The PDK used here is ASAP7 with modified .lib files: the timing, capacitance and power values were changed, while the .lef, .gds and wire RC files are unchanged. All results below are for the modified .lib, and differ from what the original PDK gives.

## config.mk

```make
export PLATFORM = asap7
export DESIGN_NAME = alu_sequencer
export DESIGN_NICKNAME = d
export VERILOG_FILES = /design/src/rtl/alu_sequencer.sv
export SDC_FILE = /design/constraint.sdc
export NUM_CORES = 1
export LEC_CHECK = 0
export BC_NLDM_LIB_FILES = /design/modified/asap7sc7p5t_AO_RVT_FF_nldm_211120.lib /design/modified/asap7sc7p5t_INVBUF_RVT_FF_nldm_220122.lib /design/modified/asap7sc7p5t_OA_RVT_FF_nldm_211120.lib /design/modified/asap7sc7p5t_SIMPLE_RVT_FF_nldm_211120.lib /design/modified/asap7sc7p5t_SEQ_RVT_FF_nldm_220123.lib
export BUFFER_PORTS_ARGS = -buffer_cell BUFx4_ASAP7_75t_R
export CORE_MARGIN = 2.5
export CORE_UTILIZATION = 40
export CORNER = BC
export DETAILED_ROUTE_END_ITERATION = 6
export PLACE_DENSITY = 0.78
export SYNTH_ARGS = -nofsm -noshare
export SYNTH_HDL_FRONTEND = slang
export SYNTH_SLANG_ARGS = --single-unit
```

## constraint.sdc

```tcl
# times in ps, capacitances in fF
create_clock -name clk -period 230 [get_ports clk]
set_input_delay 11.5 -clock clk [delete_from_list [all_inputs] [get_ports clk]]
set_output_delay 11.5 -clock clk [all_outputs]
set_load 1 [all_outputs]
```

## src/rtl/alu_sequencer.sv

```systemverilog
// Sequences one ALU operation per request: latch operands, wait out multi-cycle ops, capture result.
// Optional zero-result flag and port are enabled by defining ALU_SEQ_ZERO_FLAG_EN.
module alu_sequencer #(
    parameter int DATA_WIDTH = 32,
    parameter int MULTI_LAT  = 32
) (
    input  logic                    clk,
    input  logic                    reset_n,
    input  logic                    req,
    output logic                    ready,
    input  logic [DATA_WIDTH-1:0]   a_in,
    input  logic [DATA_WIDTH-1:0]   b_in,
    input  logic [3:0]              op_in,
    output logic [DATA_WIDTH-1:0]   alu_a,
    output logic [DATA_WIDTH-1:0]   alu_b,
    output logic [3:0]              alu_op,
    input  logic [2*DATA_WIDTH-1:0] alu_result,
    output logic [DATA_WIDTH-1:0]   z_hi,
    output logic [DATA_WIDTH-1:0]   z_lo,
    output logic                    done
`ifdef ALU_SEQ_ZERO_FLAG_EN
    ,
    output logic                    zero
`endif
);

    localparam int CNT_W = (MULTI_LAT > 1) ? $clog2(MULTI_LAT) : 1;
    localparam logic [CNT_W-1:0] CNT_LOAD = CNT_W'(MULTI_LAT - 1);
    localparam logic [3:0] OP_MUL = 4'd12;
    localparam logic [3:0] OP_DIV = 4'd13;

    typedef enum logic [1:0] {
        IDLE,
        EXEC,
        WAIT,
        CAPTURE
    } state_t;

    state_t                  state_q, state_d;
    logic [CNT_W-1:0]        cnt_q, cnt_d;
    logic [DATA_WIDTH-1:0]   a_q, a_d;
    logic [DATA_WIDTH-1:0]   b_q, b_d;
    logic [3:0]              op_q, op_d;
    logic [DATA_WIDTH-1:0]   z_hi_q, z_hi_d;
    logic [DATA_WIDTH-1:0]   z_lo_q, z_lo_d;
    logic                    done_q, done_d;
    logic                    ready_q, ready_d;
`ifdef ALU_SEQ_ZERO_FLAG_EN
    logic                    zero_q, zero_d;
`endif

    always_comb begin
        state_d = state_q;
        cnt_d   = cnt_q;
        a_d     = a_q;
        b_d     = b_q;
        op_d    = op_q;
        z_hi_d  = z_hi_q;
        z_lo_d  = z_lo_q;
        done_d  = 1'b0;
`ifdef ALU_SEQ_ZERO_FLAG_EN
        zero_d  = zero_q;
`endif
        case (state_q)
            IDLE: begin
                if (req) begin
                    a_d     = a_in;
                    b_d     = b_in;
                    op_d    = op_in;
                    state_d = EXEC;
                end
            end
            EXEC: begin
                if (op_q == OP_MUL || op_q == OP_DIV) begin
                    cnt_d   = CNT_LOAD;
                    state_d = WAIT;
                end else begin
                    state_d = CAPTURE;
                end
            end
            WAIT: begin
                // Counter is checked before decrementing, so MULTI_LAT WAIT edges elapse.
                if (cnt_q == '0) begin
                    state_d = CAPTURE;
                end else begin
                    cnt_d = cnt_q - CNT_W'(1);
                end
            end
            CAPTURE: begin
                z_hi_d  = alu_result[2*DATA_WIDTH-1:DATA_WIDTH];
                z_lo_d  = alu_result[DATA_WIDTH-1:0];
                done_d  = 1'b1;
                state_d = IDLE;
`ifdef ALU_SEQ_ZERO_FLAG_EN
                zero_d  = (alu_result == '0);
`endif
            end
            default: state_d = IDLE;
        endcase
        ready_d = (state_d == IDLE);
    end

    always_ff @(posedge clk or negedge reset_n) begin
        if (!reset_n) begin
            state_q <= IDLE;
            cnt_q   <= '0;
            a_q     <= '0;
            b_q     <= '0;
            op_q    <= '0;
            z_hi_q  <= '0;
            z_lo_q  <= '0;
            done_q  <= 1'b0;
            ready_q <= 1'b1;
`ifdef ALU_SEQ_ZERO_FLAG_EN
            zero_q  <= 1'b0;
`endif
        end else begin
            state_q <= state_d;
            cnt_q   <= cnt_d;
            a_q     <= a_d;
            b_q     <= b_d;
            op_q    <= op_d;
            z_hi_q  <= z_hi_d;
            z_lo_q  <= z_lo_d;
            done_q  <= done_d;
            ready_q <= ready_d;
`ifdef ALU_SEQ_ZERO_FLAG_EN
            zero_q  <= zero_d;
`endif
        end
    end

    assign ready  = ready_q;
    assign alu_a  = a_q;
    assign alu_b  = b_q;
    assign alu_op = op_q;
    assign z_hi   = z_hi_q;
    assign z_lo   = z_lo_q;
    assign done   = done_q;
`ifdef ALU_SEQ_ZERO_FLAG_EN
    assign zero   = zero_q;
`endif

endmodule

```

## asap7_excerpts/config.mk

```make
# From asap7/config.mk (excerpt)
# A value set with ?= is a default, which the design's own settings replace.
export DONT_USE_CELLS          = *x1p*_ASAP7* *xp*_ASAP7*
export DONT_USE_CELLS          += SDF* ICG*
export IO_PLACER_H             ?= M4
export IO_PLACER_V             ?= M5
export PLACE_DENSITY ?= 0.60
export MIN_ROUTING_LAYER       ?= M2
export MIN_CLK_ROUTING_LAYER   ?= M4
export MAX_ROUTING_LAYER       ?= M7
```

## asap7_excerpts/tech.lef

```lef
# From asap7/lef/asap7_tech_1x_201209.lef (excerpt)
LAYER M1
  TYPE ROUTING ;
  DIRECTION VERTICAL ;
  PITCH 0.036 ;
  WIDTH 0.018 ;
END M1
LAYER M2
  TYPE ROUTING ;
  DIRECTION HORIZONTAL ;
  WIDTH 0.018 ;
  PITCH 0.045 0.036 ;
END M2
LAYER M3
  TYPE ROUTING ;
  DIRECTION VERTICAL ;
  PITCH 0.036 ;
  WIDTH 0.018 ;
END M3
LAYER M4
  TYPE ROUTING ;
  DIRECTION HORIZONTAL ;
  PITCH 0.048 ;
  WIDTH 0.024 ;
END M4
LAYER M5
  TYPE ROUTING ;
  DIRECTION VERTICAL ;
  PITCH 0.048 ;
  WIDTH 0.024 ;
END M5
LAYER M6
  TYPE ROUTING ;
  DIRECTION HORIZONTAL ;
  PITCH 0.064 ;
  WIDTH 0.032 ;
END M6
LAYER M7
  TYPE ROUTING ;
  DIRECTION VERTICAL ;
  PITCH 0.064 ;
  WIDTH 0.032 ;
  TYPE ROUTING ;
  DIRECTION VERTICAL ;
END M7
# From asap7/lef/asap7sc7p5t_28_R_1x_220121a.lef (excerpt)
SITE asap7sc7p5t
  CLASS CORE ;
  SIZE 0.054 BY 0.270 ;
END asap7sc7p5t
```

## asap7_excerpts/setRC.tcl

```tcl
# From asap7/setRC.tcl (excerpt)
# Resistance in kohm and capacitance in fF, per um of wire. Final timing uses extracted values instead.
set_layer_rc -layer M2 -resistance 4.62311E-02 -capacitance 1.84542E-01
set_layer_rc -layer M3 -resistance 3.63251E-02 -capacitance 1.53955E-01
set_layer_rc -layer M4 -resistance 2.03083E-02 -capacitance 1.89434E-01
set_layer_rc -layer M5 -resistance 1.93005E-02 -capacitance 1.71593E-01
set_layer_rc -layer M6 -resistance 1.18619E-02 -capacitance 1.76146E-01
set_layer_rc -layer M7 -resistance 1.25311E-02 -capacitance 1.47030E-01
set_wire_rc -signal -resistance 3.23151E-02 -capacitance 1.73323E-01
set_wire_rc -clock -resistance 5.13971E-02 -capacitance 1.44549E-01
```

## asap7_excerpts/modified/cells.lib

```liberty
/* modified .lib: these are not the original PDK's values */
/* An excerpt, not the whole library; the values are the modified ones that the flow read. It holds,
   for a selection of cell families, the type with the most instances after synthesis. It also
   covers part of the worst setup path after layout. Delay tables are given for some arcs of that
   path, cut to the rows and columns near its slews and loads. Where several tables fit an arc's
   edges, the slowest sets its delay; tables that set no delay on this path are left out. Further
   tables are examples, with their first few index points only. Units and nominal conditions, the
   same in each file, are given once. Everything else is left out. */
/* /design/modified/asap7sc7p5t_AO_RVT_FF_nldm_211120.lib (modified) */
library (asap7sc7p5t_AO_RVT_FF_nldm_211120) {
  delay_model : table_lookup;
  capacitive_load_unit (1,ff);
  leakage_power_unit : "1pW";
  time_unit : "1ps";
  voltage_unit : "1V";
  input_threshold_pct_fall : 50;
  input_threshold_pct_rise : 50;
  nom_voltage : 0.77;
  output_threshold_pct_fall : 50;
  output_threshold_pct_rise : 50;
  slew_lower_threshold_pct_fall : 10;
  slew_lower_threshold_pct_rise : 10;
  slew_upper_threshold_pct_fall : 90;
  slew_upper_threshold_pct_rise : 90;
  lu_table_template (delay_template_7x7_x1) {
    variable_1 : input_net_transition;
    variable_2 : total_output_net_capacitance;
  }
  power_lut_template (power_template_7x7_x1) {
    variable_1 : input_transition_time;
    variable_2 : total_output_net_capacitance;
  }
  cell (AO21x1_ASAP7_75t_R) {
    area : 0.08748;
    leakage_power () {
      value : 119.742;
    }
    pin (Y) {
      direction : output;
      function : "(A1 * A2) + (B)";
      timing () {
        related_pin : "B";
        timing_sense : positive_unate;
        timing_type : combinational;
        when : "(!A1 * A2)";
        cell_rise (delay_template_7x7_x1) {
          index_1 ("5, 10");
          index_2 ("0.72, 1.44");
          values ( \
            "5.1715, 6.23885", \
            "5.9159, 6.9692" \
          );
        }
      }
      internal_power () {
        related_pin : "B";
        when : "(!A1 * !A2)";
        rise_power (power_template_7x7_x1) {
          index_1 ("5, 10, 20");
          index_2 ("0.72, 1.44");
          values ( \
            "0.198055, 0.207373", \
            "0.188545, 0.196212", \
            "0.182977, 0.189927" \
          );
        }
      }
    }
    pin (A1) {
      direction : input;
      capacitance : 0.657208;
    }
    pin (A2) {
      direction : input;
      capacitance : 0.672223;
    }
    pin (B) {
      direction : input;
      capacitance : 0.672531;
    }
  }
}
/* /design/modified/asap7sc7p5t_INVBUF_RVT_FF_nldm_220122.lib (modified) */
library (asap7sc7p5t_INVBUF_RVT_FF_nldm_211120) {
  lu_table_template (delay_template_7x7_x1) {
    variable_1 : input_net_transition;
    variable_2 : total_output_net_capacitance;
  }
  power_lut_template (power_template_7x7_x1) {
    variable_1 : input_transition_time;
    variable_2 : total_output_net_capacitance;
  }
  cell (BUFx2_ASAP7_75t_R) {
    area : 0.0729;
    leakage_power () {
      value : 161.78;
    }
    pin (Y) {
      direction : output;
      function : "A";
      timing () {
        related_pin : "A";
        timing_sense : positive_unate;
        timing_type : combinational;
        cell_rise (delay_template_7x7_x1) {
          index_1 ("5, 10, 20");
          index_2 ("1.44, 2.88");
          values ( \
            "9.88141, 11.6623", \
            "11.0687, 12.8451", \
            "13.1729, 14.9382" \
          );
        }
      }
    }
    pin (A) {
      direction : input;
      capacitance : 0.68091;
    }
  }
  cell (INVx1_ASAP7_75t_R) {
    area : 0.04374;
    leakage_power () {
      value : 40.7702;
    }
    pin (Y) {
      direction : output;
      function : "!A";
      timing () {
        related_pin : "A";
        timing_sense : negative_unate;
        timing_type : combinational;
        cell_rise (delay_template_7x7_x1) {
          index_1 ("5, 10");
          index_2 ("0.72, 1.44");
          values ( \
            "3.55216, 4.90282", \
            "4.56302, 6.05296" \
          );
        }
      }
      internal_power () {
        related_pin : "A";
        rise_power (power_template_7x7_x1) {
          index_1 ("5, 10");
          index_2 ("0.72, 1.44");
          values ( \
            "0.23261, 0.239567", \
            "0.223963, 0.22815" \
          );
        }
      }
    }
    pin (A) {
      direction : input;
      capacitance : 0.834134;
    }
  }
}
/* /design/modified/asap7sc7p5t_OA_RVT_FF_nldm_211120.lib (modified) */
library (asap7sc7p5t_OA_RVT_FF_nldm_211120) {
  lu_table_template (delay_template_7x7_x1) {
    variable_1 : input_net_transition;
    variable_2 : total_output_net_capacitance;
  }
  cell (OA21x2_ASAP7_75t_R) {
    area : 0.10206;
    leakage_power () {
      value : 271.12;
    }
    pin (Y) {
      direction : output;
      function : "(A1 * B) + (A2 * B)";
      timing () {
        related_pin : "A1";
        timing_sense : positive_unate;
        timing_type : combinational;
        cell_rise (delay_template_7x7_x1) {
          index_1 ("5, 10, 20");
          index_2 ("1.44, 2.88");
          values ( \
            "8.52125, 9.89998", \
            "9.31748, 10.6965", \
            "10.8441, 12.2089" \
          );
        }
      }
    }
    pin (A1) {
      direction : input;
      capacitance : 0.507053;
    }
    pin (A2) {
      direction : input;
      capacitance : 0.531762;
    }
    pin (B) {
      direction : input;
      capacitance : 0.521783;
    }
  }
}
/* /design/modified/asap7sc7p5t_SIMPLE_RVT_FF_nldm_211120.lib (modified) */
library (asap7sc7p5t_SIMPLE_RVT_FF_nldm_250407) {
  lu_table_template (delay_template_7x7) {
    variable_1 : input_net_transition;
    variable_2 : total_output_net_capacitance;
  }
  cell (AND2x2_ASAP7_75t_R) {
    area : 0.08748;
    cell_leakage_power : 134.343;
    leakage_power () {
      value : 134.343;
    }
    pin (Y) {
      direction : output;
      function : "(A * B)";
      timing () {
        related_pin : "B";
        timing_sense : positive_unate;
        timing_type : combinational;
        cell_rise (delay_template_7x7) {
          index_1 ("80, 160");
          index_2 ("1.44, 2.88");
          values ( \
            "23.0368, 25.2697", \
            "27.7502, 30.171" \
          );
        }
      }
    }
    pin (A) {
      direction : input;
      capacitance : 0.492008;
    }
    pin (B) {
      direction : input;
      capacitance : 0.502;
    }
  }
  cell (NAND2x1_ASAP7_75t_R) {
    area : 0.08748;
    cell_leakage_power : 173.794;
    leakage_power () {
      value : 173.794;
    }
    pin (Y) {
      direction : output;
      function : "(!A) + (!B)";
      timing () {
        related_pin : "A";
        timing_sense : negative_unate;
        timing_type : combinational;
        cell_rise (delay_template_7x7) {
          index_1 ("5, 10, 20");
          index_2 ("0.72, 1.44");
          values ( \
            "5.04071, 6.34218", \
            "6.10609, 7.41533", \
            "7.9913, 9.54908" \
          );
        }
      }
    }
    pin (A) {
      direction : input;
      capacitance : 0.884764;
    }
    pin (B) {
      direction : input;
      capacitance : 0.886051;
    }
  }
  cell (NOR2x1_ASAP7_75t_R) {
    area : 0.08748;
    cell_leakage_power : 104.131;
    leakage_power () {
      value : 104.131;
    }
    pin (Y) {
      direction : output;
      function : "(!A * !B)";
      timing () {
        related_pin : "A";
        timing_sense : negative_unate;
        timing_type : combinational;
        cell_rise (delay_template_7x7) {
          index_1 ("5, 10, 20");
          index_2 ("0.72, 1.44, 2.88");
          values ( \
            "4.39324, 5.61638, 8.0087", \
            "5.18236, 6.44454, 8.84883", \
            "6.199, 7.70387, 10.3754" \
          );
        }
      }
    }
    pin (A) {
      direction : input;
      capacitance : 1.20928;
    }
    pin (B) {
      direction : input;
      capacitance : 1.22565;
    }
  }
  cell (OR4x1_ASAP7_75t_R) {
    area : 0.10206;
    cell_leakage_power : 101.069;
    leakage_power () {
      value : 101.069;
    }
    pin (Y) {
      direction : output;
      function : "(A) + (B) + (C) + (D)";
      timing () {
        related_pin : "A";
        timing_sense : positive_unate;
        timing_type : combinational;
        cell_rise (delay_template_7x7) {
          index_1 ("5, 10, 20");
          index_2 ("0.72, 1.44, 2.88");
          values ( \
            "5.6387, 6.80294, 8.98638", \
            "6.44437, 7.61001, 9.79983", \
            "7.55496, 8.74384, 10.9523" \
          );
        }
      }
    }
    pin (A) {
      direction : input;
      capacitance : 0.551821;
    }
    pin (B) {
      direction : input;
      capacitance : 0.515462;
    }
    pin (C) {
      direction : input;
      capacitance : 0.514361;
    }
    pin (D) {
      direction : input;
      capacitance : 0.529572;
    }
  }
  cell (TIEHIx1_ASAP7_75t_R) {
    area : 0.04374;
    cell_leakage_power : 1.46159;
    leakage_power () {
      value : 1.46159;
    }
    pin (H) {
      direction : output;
      function : "1";
    }
  }
  cell (XOR2x2_ASAP7_75t_R) {
    area : 0.16038;
    cell_leakage_power : 293.359;
    leakage_power () {
      value : 293.359;
    }
    pin (Y) {
      direction : output;
      function : "(A * !B) + (!A * B)";
      timing () {
        related_pin : "A";
        timing_sense : non_unate;
        timing_type : combinational;
        cell_rise (delay_template_7x7) {
          index_1 ("5, 10");
          index_2 ("1.44, 2.88");
          values ( \
            "14.0825, 15.6586", \
            "14.9771, 16.5557" \
          );
        }
      }
    }
    pin (A) {
      direction : input;
      capacitance : 1.07549;
    }
    pin (B) {
      direction : input;
      capacitance : 1.16828;
    }
  }
}
/* /design/modified/asap7sc7p5t_SEQ_RVT_FF_nldm_220123.lib (modified) */
library (asap7sc7p5t_SEQ_RVT_FF_nldm_220123) {
  lu_table_template (delay_template_7x7) {
    variable_1 : input_net_transition;
    variable_2 : total_output_net_capacitance;
  }
  power_lut_template (passive_power_template_7x1) {
    variable_1 : input_transition_time;
  }
  cell (DFFASRHQNx1_ASAP7_75t_R) {
    area : 0.37908;
    leakage_power () {
      value : 367.995;
    }
    pin (QN) {
      direction : output;
      function : "IQN";
      timing () {
        related_pin : "CLK";
        timing_sense : non_unate;
        timing_type : rising_edge;
        cell_rise (delay_template_7x7) {
          index_1 ("5, 10, 20");
          index_2 ("2.88, 5.76, 11.52");
          values ( \
            "42.1379, 50.9449, 65.9262", \
            "43.5284, 52.3336, 67.3486", \
            "45.9924, 54.8003, 69.8096" \
          );
        }
      }
    }
    pin (CLK) {
      direction : input;
      capacitance : 0.578625;
      internal_power () {
        when : "(!D * !RESETN * !SETN * !QN)";
        rise_power (passive_power_template_7x1) {
          index_1 ("5, 10");
          values ( \
            "0.431505, 0.425261" \
          );
        }
      }
    }
    pin (D) {
      direction : input;
      capacitance : 0.716943;
    }
    pin (RESETN) {
      direction : input;
      capacitance : 0.923345;
    }
    pin (SETN) {
      direction : input;
      capacitance : 1.33913;
    }
    ff (IQN,IQNN) {
      clear : "!SETN";
      clocked_on : "CLK";
      next_state : "!D";
      preset : "!RESETN";
    }
  }
}
```

The following results are with the modified .lib, not the original.
== Use of the excerpt's cells after synthesis ==
{| class="wikitable"
|+ Cells by type
! cell !! count !! total area (um^2)
|-
| DFFASRHQNx1 || 141 || 53.450
|-
| INVx1 || 138 || 6.036
|-
| AO21x1 || 110 || 9.623
|-
| NOR2x1 || 64 || 5.599
|-
| AND2x2 || 48 || 4.199
|-
| BUFx2 || 18 || 1.312
|-
| NAND2x1 || 5 || 0.437
|-
| OA21x2 || 4 || 0.408
|-
| OR4x1 || 2 || 0.204
|-
| XOR2x2 || 1 || 0.160
|-
| TIEHIx1 || 1 || 0.044
|-
| types not in the excerpt (20) || 72 || 8.865
|-
| all cells || 604 || 90.338
|}

== Cell delays on the worst setup path of the routed design ==
With extracted wires. A load is pins plus wire; the timer also models wire resistance, so a delay can differ from the table's value at that load.

* Path type: register to register
* Clock arrival at the launching flip-flop: 48.9 ps

{| class="wikitable"
|+ Arcs
! cell !! arc !! edges !! input wire delay (ps) !! input slew (ps) !! fanout !! output load (fF) !! cell delay (ps)
|-
| DFFASRHQNx1 || CLK -> QN || rise -> rise || 0.0 || 9.4 || 9 || 9.46 || 61.4
|-
| AND3x4 || B -> Y || rise -> rise || 0.6 || 61.5 || 68 || 54.29 || 43.5
|-
| AND2x2 || B -> Y || rise -> rise || 28.5 || 117.9 || 1 || 0.87 || 24.3
|-
| BUFx2 || A -> Y || rise -> rise || 0.1 || 8.3 || 1 || 0.80 || 9.9
|-
| AO21x1 || B -> Y || rise -> rise || 0.1 || 4.4 || 1 || 1.30 || 5.9
|}

* Arrival: 223.4 ps
* Required time: 265.7 ps
* Path slack: 42.3 ps

The following results are with the modified .lib, not the original.
==> results_dict.tcl <==
set metrics [dict create \
    status "completed" \
    cts_tree "done" \
    wl_m3_um 1497 \
    start_kind "flip-flop" \
    crit_type "flip-flop to flip-flop" \
    drtPass1Iterations 4 \
    place_area_um2 125.2 \
    grt_max_degree 72 \
    p_seq_share_pct 31.7 \
    overflow 0 \
    fp-row-count 54 \
    synth_cell_types 31 \
    dieArea_um2 401.1 \
    gp_congestion 0.5227 \
    drt_iter0_markers 263 \
    finalSetupViolations 0 \
    crit_family "simple AND/OR/NAND/NOR gates" \
    rsz0062_at_grt "no" \
    hold_buffers 226 \
    critical_path_arrival_ps 223 \
    n_fill_cell 859 \
    cts_buffer_depth 2 \
    portBuffers 268 \
    cpMaxStageDelayCell "DFFASRHQNx1" \
    maxCapViolCount 0 \
    period_share_pct 81.62 \
    clkLatencyLatePin_ps 49 \
    fin_nets 1608 \
    synth_cells 604 \
    cp_slowest_stage_delay_ps 61 \
    synth_area_um2 90.34 \
    dr_wl_m4_um 586 \
    layout_commonest_cell "BUFx2" \
    path_cells "AND3x4 -> AND2x2 -> BUFx2 -> AO21x1" \
    dp_slack_ps 66.40 \
    setup_tns_ps 0 \
    cp.depth 4 \
    vias_per_cell 5.672 \
    fin_ws_ps 42.27 \
    hold_viol_final 0 \
    clock_power_share_pct 15.7 \
    fin_skew_ps 3.024 \
    ys_seq_area_share_pct 59.17 \
    diodes 0 \
    hp-class "input port to asynchronous set/reset pin" \
    worstSetupEndpointType "flip-flop" \
    switching_share_pct 26.77 \
    cp_max_fo 68 \
    path_clk_slew_ps 10 \
    worstPathRequired_ps 266 \
    fin_crit_ps 187.7 \
    maxSlewViolCount 0 \
    p_sw_mw 1.954 \
    p_int_mw 5.345 \
    core_area_um2 218.1 \
    vdd_drop_max_mv 15.25 \
    synth_seq_cells 141 \
    io_pins 269 \
    grt_pass1_wl_um 4208 \
    powerDensity_mw_per_mm2 44580 \
    worstRegToRegCells 4 \
    fmax_mhz 5327 \
    postCtsSetupBuffers 0 \
    comb_power_share_pct 52.7 \
    detailroute.via_count 9035 \
    htreeDepth 4 \
    avgRoutedWirePerCell_um 2.068 \
    crit_buf_inv 1 \
    total_leakage_power_nw 152.8 \
    syn2layout_area_growth_pct 81.21 \
    hpwlAfterDp_um 1952 \
    yosysWarnings 1 \
    tightest_slew_ps 152.7 \
    grtUsageTotal_pct 8.247 \
    drc 0 \
    die-height_um 20.03 \
    cts.sinks 141 \
    ctsResizeCount 0 \
    die_w_um 20.03 \
    maxSlewHeadroom_pct 52.29 \
    start_util_pct 41.42 \
    multiInputGateArea_um2 27.92 \
    syn_area_per_cell_um2 0.1496 \
    regArea_um2 53.45 \
    fin_area_um2 163.7 \
    clock-root-buffer "BUFx4" \
    layout_common_cells "BUFx2 (467), BUFx4 (269), DFFASRHQNx1 (141), TIEHIx1 (141), INVx1 (138)" \
    wirelength_um 3294 \
    grt_pass1_vias 7405 \
    cts_made_buffers 17 \
    drt-m2-wl_um 1031 \
    drtAntennaViolNets 0 \
    drive_gt1_share_pct 58.65 \
]
registers in the layout, summed over array words and instances (netlist names):
name / cells
alu_a: 32
alu_b: 32
z_hi: 32
z_lo: 32
cnt_q: 5
alu_op: 4
state_q: 2
done: 1
ready: 1
layout make-up:
class / count / area share [%]
multi-input combinational: 294 / 17.06
timing repair buffer: 739 / 38.08
inverter: 139 / 3.723
sequential: 141 / 32.65
tap: 108 / 1.924
tie: 141 / 3.767
clock buffer: 20 / 2.316
clock inverter: 11 / 0.4809
through the flow:
stage | hold WS (ps) | power (mW) | cells | utilization, %
floorplan | -11.97 | 4.077 | 744 | -
global placement | 20.21 | 5.373 | 1096 | 57.39
detailed placement | 21.44 | 5.399 | 1096 | 57.39
CTS | -21.22 | 7.047 | 1353 | 67.04
global route | 1.161 | 7.479 | 1593 | 75.06
finish | 1.945 | 7.299 | 1593 | 75.06
routing by layer:
metal	global-route usage [%]	share of wire, %
M2	16.88	31
M7	0	0
M4	7.023	18
M5	3.429	5.3
M6	0	0.091
M3	13.88	45
worst min-delay path, cell delays in order:
cell and delay [ps]:
BUFx2 8, BUFx2 9, BUFx2 9, BUFx4 15, BUFx6f 17
worst paths after layout:
check,from,end,slack (ps)
worst max-delay path,state_q[0],alu_a[7],42
worst min-delay path,reset_n,z_hi[16],2
worst max register to register,state_q[0],alu_a[7],42
worst min register to register,cnt_q[4],cnt_q[4],34
max in group asynchronous,reset_n,ready,148
min in group clk,req,state_q[0],3
cells in the mapped netlist:
cell / count / share of area, %
OR4x1: 2 / 0.23
XOR2x2: 1 / 0.18
OR5x1: 1 / 0.13
AND2x4: 20 / 3.2
DFFASRHQNx1: 141 / 59
INVx1: 138 / 6.7
BUFx2: 18 / 1.5
NAND2x1: 5 / 0.48
BUFx6f: 1 / 0.16
AO21x2: 20 / 2.3
AND2x2: 48 / 4.6
NOR2x1: 64 / 6.2
AND3x4: 1 / 0.23
AOI21x1: 2 / 0.26
AOI211x1: 1 / 0.19
AND4x1: 3 / 0.34
AO21x1: 110 / 11
OR3x2: 1 / 0.11
OR3x1: 2 / 0.19
BUFx3: 6 / 0.58
AND5x1: 1 / 0.13
OA21x2: 4 / 0.45
INVx2: 1 / 0.065
OA22x2: 1 / 0.16
BUFx4f: 1 / 0.13
AND3x1: 3 / 0.29
OR2x2: 2 / 0.19
OA211x2: 1 / 0.13
TIEHIx1: 1 / 0.048
AOI22x1: 1 / 0.16
BUFx12f: 3 / 0.87
cell families after synthesis:
| kind of cell | synth area share, % |
|---|---|
| other cells | 0.04842 |
| xor+xnor | 0.1775 |
| buf+inv | 9.942 |
| flops | 59.17 |
| simple gates | 16.40 |
| compound gates | 14.27 |
power groups by stage:
stage / Combinational (mW) / Clock (mW) / Sequential (mW)
detailed placement: 3.09 / 0 / 2.31
global placement: 3.07 / 0 / 2.30
floorplan: 1.80 / 0 / 2.28
finish: 3.84 / 1.15 / 2.31
global route: 3.97 / 1.18 / 2.33
CTS: 3.60 / 1.15 / 2.29
(Power assumes the default switching activity.)
